**src/rtl/mux_2x32.sv**
```systemverilog
// mux_2x32: two-input word selector; y is combinational, y_q is its registered copy.
// Latency: y 0 cycles, y_q 1 cycle; no backpressure, so every cycle is accepted.
module mux_2x32 #(
    parameter int WIDTH = 32
) (
    input  logic             clk,
    input  logic             rst,
    input  logic [WIDTH-1:0] a0,
    input  logic [WIDTH-1:0] a1,
    input  logic             s,
    output logic [WIDTH-1:0] y,
    output logic [WIDTH-1:0] y_q
);

    logic [WIDTH-1:0] w_sel;
    logic [WIDTH-1:0] r_y_q;

    // An unknown select falls into the else branch, so X/Z on s picks a0.
    always_comb begin
        w_sel = a0;
        if (s == 1'b1) begin
            w_sel = a1;
        end
    end

    always_ff @(posedge clk) begin
        if (rst) begin
            r_y_q <= '0;
        end else begin
            r_y_q <= w_sel;
        end
    end

    assign y   = w_sel;
    assign y_q = r_y_q;

endmodule

```
**config.mk**
```make
export PLATFORM = ihp-sg13g2
export DESIGN_NAME = mux_2x32
export DESIGN_NICKNAME = d
export VERILOG_FILES = /design/src/rtl/mux_2x32.sv
export SDC_FILE = /design/constraint.sdc
export NUM_CORES = 1
export LEC_CHECK = 0
export BUFFER_PORTS_ARGS = -buffer_cell sg13g2_buf_1
export CAP_MARGIN = 20
export CORE_MARGIN = 20
export CORE_UTILIZATION = 40
export CTS_CLUSTER_DIAMETER = 40
export CTS_CLUSTER_SIZE = 8
export DETAILED_ROUTE_END_ITERATION = 6
export PLACE_DENSITY_LB_ADDON = 0.15
export RECOVER_POWER = 100
export SLEW_MARGIN = 0
export SYNTH_ARGS = -nofsm -noshare
export SYNTH_HDL_FRONTEND = slang
export SYNTH_SLANG_ARGS = --single-unit
```
**constraint.sdc**
```tcl
create_clock -name clk -period 0.8 [get_ports clk]
set_input_delay 0.16 -clock clk [delete_from_list [all_inputs] [get_ports clk]]
set_output_delay 0.16 -clock clk [all_outputs]
set_load 0.03 [all_outputs]
```
# Yosys cells after proc, flatten, opt, wreduce, memory -nomap -nowiden
# Index checks and enable logic that the tools add are counted.
# word_totals
regBits	32
out_inout_bits	64
in_bits	67
# op_classes
muxes	1
# ops
cell	count
$mux 32	1

# Logic depth before layout (Yosys ltp)
# Gate-level depths: netlist of run 1.
# depth
word_depth	1
depth_mapped	4
ltp_nobuf	2

# Worst setup path after synthesis of run 1
# OpenSTA, ideal clock, no wires.
# synth_timing
path_type	in2reg
start	in s
end	reg r_y_q[28] (netlist: y_q[28])
stages	4
arrival_ps	634
path_slack_ps	42
t_required_ps	676
n_path_buf	2
cell_sequence	buf_16 buf_16 mux2_1 nor2b_1
# synth_between
elab_chain_cells	1
# synth_rtl
element	line_no	rtl
start: declaration	10	input logic s,
$mux 32	21	if (s == 1'b1) begin
via y[28]	11	output logic [WIDTH-1:0] y,
end signal: assignment	30	r_y_q <= w_sel;
end: declaration	16	logic [WIDTH-1:0] r_y_q;
# The timed path passes the listed nets, and every way through them passes these cells.
# A chain may end at the register's enable or synchronous reset.

# Worst setup path after layout of run 1
# layout_timing
start	in s
end	out y[23]
# layout_between
elab_chain_cells	1
# layout_rtl
element	line_no
$mux 32	21
end: declaration	11
# No other way between the ends.

==> results of run 1 <==
metrics by stage:
step / utilization / total power [W] / instances / area (µm²)
global placement: 0.610 / 0.00301 / 287 / 3980
global route: 0.719 / 0.00409 / 312 / 4690
detailed placement: 0.610 / 0.00302 / 287 / 3980
finish: 0.719 / 0.00393 / 312 / 4690
CTS: 0.690 / 0.00391 / 298 / 4490
floorplan: - / 0.00278 / 136 / 2940
path summary, 6_finish.rpt:
kind                  from      end  slack, ns  depth (start not counted)
worst min-delay path   rst  y_q[31]       0.18                          3
worst max-delay path     s    y[23]     -0.001                          5
where the power goes:
part / total (W) / switching (W) / internal, W
clock: 0.000755 / 0.000345 / 0.000410
combinational: 0.000900 / 0.000429 / 0.000471
sequential: 0.00228 / 0.0000124 / 0.00227
synthesized netlist by cell type:
cell type | instances | area [µm²]
buf_1 | 4 | 29.0
buf_16 | 4 | 181
dfrbpq_1 | 32 | 1570
mux2_1 | 1 | 18.1
mux2_2 | 31 | 619
nor2b_1 | 32 | 290
tiehi | 1 | 7.26
cell families (layout without fill, tap and decap cells):
kind of cell	Yosys count	after routing	synth area share
buffers and inverters	8	184	0.0776
flip-flops	32	32	0.578
multiplexers	32	32	0.235
other	1	32	0.00268
AND/OR/NAND/NOR	32	32	0.107
repair_timing:
item,in CTS,in global routing
endpoints found under the setup margin,32,23
pin swaps,0,0
setup buffers,2,14
resized for setup,60,11
final cells by class:
cell class | count | area (µm²)
multi-input combinational | 64 | 927
tie | 32 | 232
clock buffer | 9 | 131
fill | 314 | 1830
timing repair buffer | 175 | 1830
sequential | 32 | 1570
per-layer routing:
metal / vias up / GRT usage / share of wire
Metal5: - / 0 / 0
Metal4: 0 / 0 / 0.0073
Metal3: 8 / 0.0989 / 0.42
Metal2: 522 / 0.179 / 0.58
Metal1: 759 / - / -
tightest hold or removal path, cell delays in order:
cell and delay, ns:
buf_1 0.06, buf_2 0.11, nor2b_1 0.04
==> impl.org, run 1 <==
** Critical path
- CP Data Arrival Time :: 0.64 ns
- Worst path cell trace :: buf_16 > buf_16 > buf_16 > mux2_2 > buf_8
- Category of the most critical setup path :: primary input to output port
- The critical path contains buffers and inverters numbering 4 combined.
- Grouping stages by cell kind, the critical path spends the most delay in buffers and inverters.
- Startpoint type of the worst setup path :: primary input
- Largest fanout of any net on the critical path :: 8
- Critical-path cell with the highest stage delay :: mux2_2
- In this design, the stage delay of the slowest critical-path cell is 0.19 ns.
- Element type at the critical path end :: output port
- CP dominant cell by count :: buf_16
- Required time of the worst setup path :: 0.64 ns

** CTS
- Clock net sink count :: 32
- TritonCTS buffer count :: 9
- Counting along the longest clock path gives a buffer depth of 2.
- CTS tree :: built
- # hold bufs at CTS :: 0
- The cell sitting at the root of the clock tree is a buf_4.
- In this run the number of H-tree levels came out at 3.
- Clock-pin slew was measured on the worst setup and hold paths at 0.03 ns.

** STA
- The max-fanout violation count is 0.
- Pin slew with the least headroom to its limit :: 0.160 ns
- Worst-case setup margin in the final layout :: -0.00122 ns
- Max_slew headroom :: 0.936
- Final setup violation count :: 2
- Part of the cycle the worst path needs :: 1.00
- Number of failing hold endpoints at the final stage :: 0
- The smallest clock period supported by the final layout is computed as 0.801 ns.
- Across all hold checks on the routed design, the worst slack comes to 0.185 ns.
- Total negative slack for setup checks :: -0.00174 ns
- Unrepaired setup endpoints after global routing :: true
- Timing-limited maximum frequency :: 1250 MHz
- The final number of max-transition violations is 0.

** Logic synthesis
- The average instance in the mapped netlist occupies 25.8 µm².
- Count of yosys warnings during synthesis :: 1
- Synthesized cell area :: 2710 µm²
- Of the synthesized area, sequential elements account for 0.578.
- Count of distinct cell types in the synthesized netlist :: 7
- Synthesis produced 105 cells.
- Synthesis inferred 32 register bits.

** Global route
- Number of global-route vias before repair :: 1330
- The initial antenna violation count came to 0.
- For this run, the total global-route usage over all layers was measured as 0.0669.
- Entering global routing, the biggest net connects 9 pins.
- The first global-routing pass estimated 10100 µm of wire.
- For this run the aggregate overflow at the end of global routing stands at 0.

** Detailed routing
- Total vias in the final route :: 1289
- Total length of routed wires :: 7490 µm
- Wire segments on Metal3 add up to 3120 µm in the final route.
- Wire length on Metal2 :: 4310 µm
- Once detail routing completed, the nets flagged for antenna violations numbered 0.
- DR WL Metal4 :: 55 µm
- Remaining design rule violation count :: 0
- Via-per-instance ratio :: 4.13
- Post-DR wirelength/cell :: 24.0 µm
- The first detailed-routing pass ran for 4 iterations.
- DR iter-0 viols :: 36

** Layout
- Nets :: 381
- The repair_antennas step left the layout with diodes totalling 0.
- In the layout the commonest cells are 142 x buf_1, 32 x nor2b_1, 32 x dfrbpq_1, 32 x tiehi, 31 x mux2_2.
- Compared with the post-synthesis result, the final layout area differs by 72.8%.
- In the final layout, the share of cells above drive strength 1 is 0.234.
- Most frequent standard cell in the layout excluding fill and tap cells :: buf_1
- Number of flip-flops under the largest register name :: 32

** Pwr
- Leakage power figure :: 154 nW
- VDD sags by at most 6.35 mV.
- Dividing total power by cell area gives a power density of 840 nW/µm².

** Floorplanning
- Area of the die :: 15000 µm²
- In this run the core area contains 21 standard-cell rows.
- Height of the die :: 122 µm
- The core region is 6520 µm².
- The flow inserted 0 tap cells.
- The initial utilization of the core area, before any placement, comes to 0.416.
- Die W :: 122 µm
- 131 I/O pins were placed.

** Place
- Prior to clock tree synthesis, the placed netlist has a worst setup slack of -0.142 ns.
- Port buffering added 130 buffers.
- Final estimated routing congestion in global placement :: 0.586
- Detailed placement finished with a half-perimeter wire length of 6060 µm.

** Outcome
- Status :: complete, but fails checks
- Violations in the final reports :: negative setup slack

** Flow run
- # Max-Cap Violations :: 0

** Worst hold path
- The worst hold path belongs to the class primary input to flop.
No activity file was read; power rests on OpenSTA's default activity.
==> inputs of run 2 (changes only) <==
- CORE_MARGIN: 20 -> 24
==> run 2 against run 1 <==
The run still ends with negative setup slack unresolved. Die area up 14%. Clock-buffer cell count stayed put. Flip-flop and latch count did not move. Largest power group unchanged.
==> impl.org, run 2 (synthesis results as in run 1) <==
** Outcome
- Status :: complete, but fails checks
- The final reports fail on negative setup slack.

** Flow run
- # Max-Cap Violations :: 0

** CTS
- H-tree level count :: 3
- TritonCTS buffer count :: 9
- After clock tree synthesis, the clock-pin slew on the worst setup and hold paths is 0.04 ns.
- Maximum buffer depth of the clock tree :: 2
- Clock Tree Root :: buf_4
- TritonCTS built the clock tree.
- Counting every sink on the clock net gives 32.
- # hold bufs at CTS :: 0

** Layout
- The multi-input combinational cells in the finished layout cover a total of 927 µm².
- Synth-to-layout area growth :: 71.3%
- Most used cells in the layout excluding fill and tap cells :: 135 x buf_1, 32 x nor2b_1, 32 x dfrbpq_1, 32 x tiehi, 31 x mux2_2
- After routing the design area is 4650 µm².
- 0 antenna diodes ended up in the layout.
- After filler insertion, the fill cell instance count of the layout stands at 315.
- The library cell used most frequently in the layout, excluding fill and tap cells, is buf_1.
- Number of flip-flops under the largest register name :: 32
- In the final layout, the share of cells above drive strength 1 is 0.239.
- Post-route non-filler standard cell count :: 305
- The final layout contains 374 nets.
- In the final layout, flip-flops and latches occupy 1570 µm².

** Pwr
- Relative contribution of the clock network to total power :: 0.192
- Reported net switching power :: 0.000788 W
- Power share of the sequential group :: 0.580
- The share of total power dissipated in combinational logic is 0.228.
- Of the total power, the share spent switching nets is 0.200.
- Leakage power figure :: 155 nW
- Across the VDD grid, the largest voltage drop is 7.33 mV.
- PD cells :: 846 nW/µm²
- Power Internal :: 0.00314 W

** Global route
- Aggregate global routing overflow :: 0
- The initial antenna violation count was 0.
- The number of global-route vias before repair is 1270.
- The first global-routing pass estimated 10900 µm of wire.
- For this run, the total global-route usage over all layers was measured as 0.0622.
- Entering global routing, the biggest net connects 9 pins.

** Detailed routing
- In the routed design, unresolved DRC markers number 0.
- The final route contains 1210 vias.
- The pre-antenna-repair detailed-routing pass consisted of 4 iterations.
- Total length of routed wires :: 7950 µm
- In the routed layout, each cell is associated on average with a via count of 3.97.
- Antenna Nets Post-Route :: 0
- Dividing the detail-routed wire length by the instance count gives 26.0 µm.
- DR iter-0 viols :: 78

** Place
- Placed cells :: 282
- Port buffering added 130 buffers.
- Placed wire-length estimate :: 6460 µm
- Final estimated routing congestion in global placement :: 0.599
- Summing all placed instances gives a cell area of 3950 µm².

** Floorplanning
- Measured along the y axis, the die boundary spans 130 µm.
- Die W :: 130 µm
- I/O pin count :: 131
- The die covers 17000 µm².
- Initial core utilization :: 0.416
- Number of rows created at floorplan :: 21
- Tap insertion was completed with 0 tapcells.
- After floorplanning, the core was sized to cover 6520 µm².

** Critical path
- Data on the critical path is required at its endpoint by 0.64 ns.
- STA classifies the critical path startpoint as a primary input.
- CP Data Arrival Time :: 0.64 ns
- Element type at the critical path end :: output port
- Category of the most critical setup path :: primary input to output port
- Largest fanout of any net on the critical path :: 8

** STA
- Final max-slew violation count :: 0
- Unrepaired setup endpoints after global routing :: true
- Number of failing hold endpoints at the final stage :: 0
- In this run the tightest slew margin relative to its limit is 0.936.
- Timing-limited maximum frequency :: 1250 MHz
- For the pin with the worst max-slew slack, the measured transition is 0.161 ns.
- Number of max-fanout violations in the final report :: 0
- For the finished layout, the period the worst path requires is 0.803 ns.
- Final setup violation count :: 2
- Part of the cycle the worst path needs :: 1.00
- Worst-case setup margin in the final layout :: -0.00273 ns

** Worst hold path
- Path type of the worst min-delay path :: primary input to flop
## run 2: what timing repair did
action,CTS,global route
endpoints found under the setup margin,32,23
resized for setup,62,9
pin swaps,0,0
setup buffers,2,12
## run 2: power groups by stage
stage	logic (W)	clock network (W)	registers (W)
2_1_floorplan	0.000378	0	0.00240
3_3_place_gp	0.000710	0	0.00230
3_5_place_dp	0.000714	0	0.00230
4_1_cts	0.000848	0.000782	0.00228
5_1_grt	0.000958	0.000845	0.00228
6_report	0.000898	0.000755	0.00228
## run 2: through the flow
| stage | worst slack (ns) | power [W] | hold WS (ns) | TNS (ns) | utilization |
|---|---|---|---|---|---|
| after floorplan | 0.0420 | 0.00278 | 0.310 | 0 | - |
| after detailed placement | -0.140 | 0.00302 | 0.310 | -4.41 | 0.607 |
| final | -0.00273 | 0.00393 | 0.0862 | -0.00320 | 0.713 |
| after CTS | -0.00612 | 0.00391 | 0.0774 | -0.0284 | 0.688 |
| after global placement | -0.132 | 0.00301 | 0.306 | -3.99 | 0.607 |
| after global routing | -0.0372 | 0.00409 | 0.0829 | -0.435 | 0.713 |
## run 2: final timing paths
path,start,depth (start not counted),to,slack (ns)
worst max-delay path,s,5,y[23],-0.003
worst min-delay path,rst,2,y_q[14],0.09
## run 2: worst max-delay path, cell delays in order
cell,delay (ns)
buf_16,0.05
buf_16,0.07
buf_16,0.07
mux2_2,0.19
buf_8,0.09
## run 2: cell type report
cell class	count	share of cell area
Tie cell	32	0.0500
Clock buffer	9	0.0281
Sequential cell	32	0.337
Multi-Input combinational cell	64	0.200
Timing Repair Buffer	168	0.385
## run 2: routing by layer
layer   part of all wire  routed length (µm)  vias up  global-route usage
Metal1                 -                   -      744                   -
Metal2              0.60                4750      458               0.168
Metal3              0.40                3170        8              0.0902
Metal4            0.0034                  27        0                   0
Metal5                 0                   0        -                   0
==> inputs of run 3 (changes only) <==
- ABC_AREA: not set -> 1
- CORE_ASPECT_RATIO: not set -> 2
==> run 3 against run 2 <==
The flow now finishes without violations. Clock power is 3.4% higher. Global-route usage is 0.41 points higher. Area after synthesis is 26% higher. Flip-flop and latch count stayed put. Worst hold slack better by 0.096 ns. Non-clock buffer count is 49 higher. Largest power group unchanged.
==> impl.org, run 3 <==
** Outcome
- The run finished with clean final reports.

** Logic synthesis
- Sequential-to-total area share from yosys stat :: 0.459
- Largest family of logic cells by synthesized area :: simple AND/OR/NAND/NOR gates
- Main flop type after synthesis :: dfrbpq_1
- Counting every instance in the synthesized netlist gives 173.
- Mean area per synthesized cell :: 19.7 µm²
- Area fraction in and, or, nand and nor cells after synthesis :: 0.416
- Of the total synthesized cell area, the portion taken by XOR and XNOR cells is 0.
- Fraction of synthesized cell area taken by the top area cell type :: 0.459
- The cell area that synthesis handed to floorplanning was 3420 µm².
- The netlist uses 10 different library cells.
- Mux share of post-synthesis cell area :: 0
- Count of state elements after synthesis :: 32
- The biggest area contributor in the post-synthesis netlist is dfrbpq_1.
- By instance count, the leading cell after synthesis is nor2_2.
- Leading cell types by total area after synthesis :: dfrbpq_1 46%, nor2_2 19%, nor3_2 14%
- For this run, the number of Yosys warnings is 1.
- By count the netlist is led by 60 x nor2_2, 36 x nor2_1, 32 x dfrbpq_1.
- The fraction of the mapped netlist area in compound gates came to 0.

** Pwr
- In this run the static leakage power is 209 nW.
- PD cells :: 740 nW/µm²
- IR analysis of the VDD net gives a maximum drop of 4.34 mV.
- The completed layout was analyzed and its total power is 0.00404 W.

** Critical path
- Counting stages on the worst path, the most repeated cell is nor2_2.
- Category of the most critical setup path :: primary input to output port
- In this design, the stage delay of the slowest critical-path cell is 0.15 ns.
- CP delay by family, top :: buffers and inverters
- Required time of the worst setup path :: 0.64 ns
- Element type at the critical path end :: output port
- For this design, the slowest cell found on the critical path is buf_2.
- Data on the critical path arrives at its endpoint at 0.63 ns.
- Largest fanout of any net on the critical path :: 8
- Worst path cell trace :: buf_16 > buf_2 > nor2_2 > nor2_2 > buf_4
- Crit path buf inv count :: 3
- Startpoint type of the worst setup path :: primary input

** STA
- Number of failing hold endpoints at the final stage :: 0
- The max-fanout violation count was 0.
- For the pin with the worst max-slew slack, the measured transition is 0.201 ns.
- Derived from the worst setup path, the maximum achievable clock frequency is 1260 MHz.
- Unrepaired setup endpoints after global routing :: true
- In the finished design, the share of the clock period the worst path needs comes to 0.994.
- Worst-case setup margin in the final layout :: 0.00508 ns
- Setup violations remaining at the end of the flow were counted as 0.
- The worst pin sits at a relative slew slack of 0.920.
- Final max-slew violation count :: 0
- After routing, the total negative slack on setup checks comes to 0 ns.
- Final worst path period need :: 0.795 ns

** Layout
- The register with the most flip-flops in the layout has 32 of them.
- After filler insertion, the fill cell instance count of the layout stands at 424.
- Diodes inserted :: 0
- Non-Filler Cell Area, Final :: 5470 µm²
- Of the cells placed in the final design, the portion with a size suffix greater than 1 is 0.377.
- Synth-to-layout area growth :: 60.0%
- Nets :: 488
- Multi-input combinational cell area :: 1420 µm²
- Post-route non-filler standard cell count :: 419
- In the layout the commonest cells are 173 x buf_1, 90 x nor2_2, 32 x dfrbpq_1, 32 x tiehi, 23 x buf_4.
- Storage cell area :: 1570 µm²
- Most frequent standard cell in the layout excluding fill and tap cells :: buf_1

** Place
- Once placement finished, the instance area stood at 4950 µm².
- Summed over all nets, the half-perimeter wirelength after detailed placement is 8240 µm.
- Count of buffers from port buffering :: 130
- Routability-driven placement finished with a final weighted congestion of 0.575.
- In this run, placement finished with an instance count of 401.
- OpenSTA, run right after detailed placement, puts the worst setup slack at -0.100 ns.

** Detailed routing
- Once detail routing completed, the nets flagged for antenna violations numbered 0.
- For this run, design rule violations remaining after detail routing come to 0.
- The routed layout has 1808 vias.
- In this run, the number of DRC markers left after iteration 0 of detailed routing was 83.
- Dividing the detail-routed wire length by the instance count gives 24.2 µm.
- Using the TritonRoute via totals, the vias-per-cell ratio works out to 4.32.
- Total length of routed wires :: 10100 µm
- The pre-antenna-repair detailed-routing pass consisted of 4 iterations.

** CTS
- The root buffer cell chosen for the clock tree is buf_4.
- Buffers inserted to repair hold after CTS numbered 0.
- H-tree level count :: 3
- Maximum buffer depth of the clock tree :: 2
- TritonCTS buffer count :: 9
- Clock net sink count :: 32
- CTS tree :: built
- Clock slew at reported path FFs :: 0.04 ns

** Floorplanning
- Core ar. :: 8140 µm²
- The die is 113 µm wide.
- I/O pin count :: 131
- Number of rows created at floorplan :: 33
- Tapcell count :: 0
- For this configuration, the core starts out at a cell density of 0.420.
- The die covers 20300 µm².
- Height of the die :: 179 µm

** Flow run
- The tool flagged a number of max-cap violations equal to 0.

** Global route
- In the global route stage, Metal2 resource usage came out at 0.190.
- Metal3 track demand over resource in global routing :: 0.0874
- After global routing, the most crowded layer is Metal2.
- In the global route stage, overall resource usage came out at 0.0663.
- The first global-routing pass estimated 13700 µm of wire.
- Number of antenna violations at the first check in global routing :: 0
- Metal4 demand-to-capacity share in global routing :: 0
- Entering global routing, the biggest net connects 9 pins.
- Number of global-route vias before repair :: 1859
- After global routing the overflow that remains totals 0.

** Worst hold path
- The path class of the tightest hold or removal check is primary input to flop.
[run 3: cell count changes after synthesis]
cell,before,now
mux2_2,31,0
buf_4,0,3
nor2_1,0,36
nor3_2,0,30
buf_1,4,0
mux2_1,1,0
buf_16,4,7
nor2_2,0,60
nor2b_1,32,0
buf_8,0,1
inv_16,0,1
nor3_1,0,2
[run 3: per-layer routing]
metal / vias up / wire length [µm]
Metal5: - / 0
Metal4: 0 / 119
Metal3: 21 / 3610
Metal2: 752 / 6390
Metal1: 1035 / -
[run 3: kinds of logic (layout without fill, tap and decap cells)]
| family | Yosys count | count (layout) |
|---|---|---|
| AND/OR/NAND/NOR | 128 | 128 |
| flip-flops | 32 | 32 |
| buffers and inverters | 12 | 227 |
| other | 1 | 32 |
[run 3: power breakdown]
group	switching, W	internal (W)	total (W)
clock	0.000370	0.000410	0.000781
sequential	0.0000131	0.00227	0.00228
combinational	0.000557	0.000424	0.000981
total	0.000940	0.00310	0.00404
[run 3: final cells by class]
cell class,instances,area share
clock buffers,9,0.0239
inverters,1,0.00631
multi-input cells,128,0.259
flip-flops and latches,32,0.287
tie cells,32,0.0425
repair buffers,217,0.382
[run 3: what timing repair did]
action / 4_1_cts / 5_1_grt
setup endpoints to repair: 32 / 32
setup buffers: 8 / 2
pin swaps: 5 / 7
gates resized for setup: 42 / 57
[run 3: worst paths after layout]
path	startpoint	cells after the start	to
max	s	5	y[27]
min	a0[14]	4	y_q[14]
[run 3: per-stage QoR]
| stage | hold WS (ns) | utilization |
|---|---|---|
| final | 0.182 | 0.671 |
| after global routing | 0.171 | 0.671 |
| after CTS | 0.141 | 0.648 |
| after detailed placement | 0.372 | 0.608 |
| after global placement | 0.367 | 0.608 |
| after floorplan | 0.284 | - |
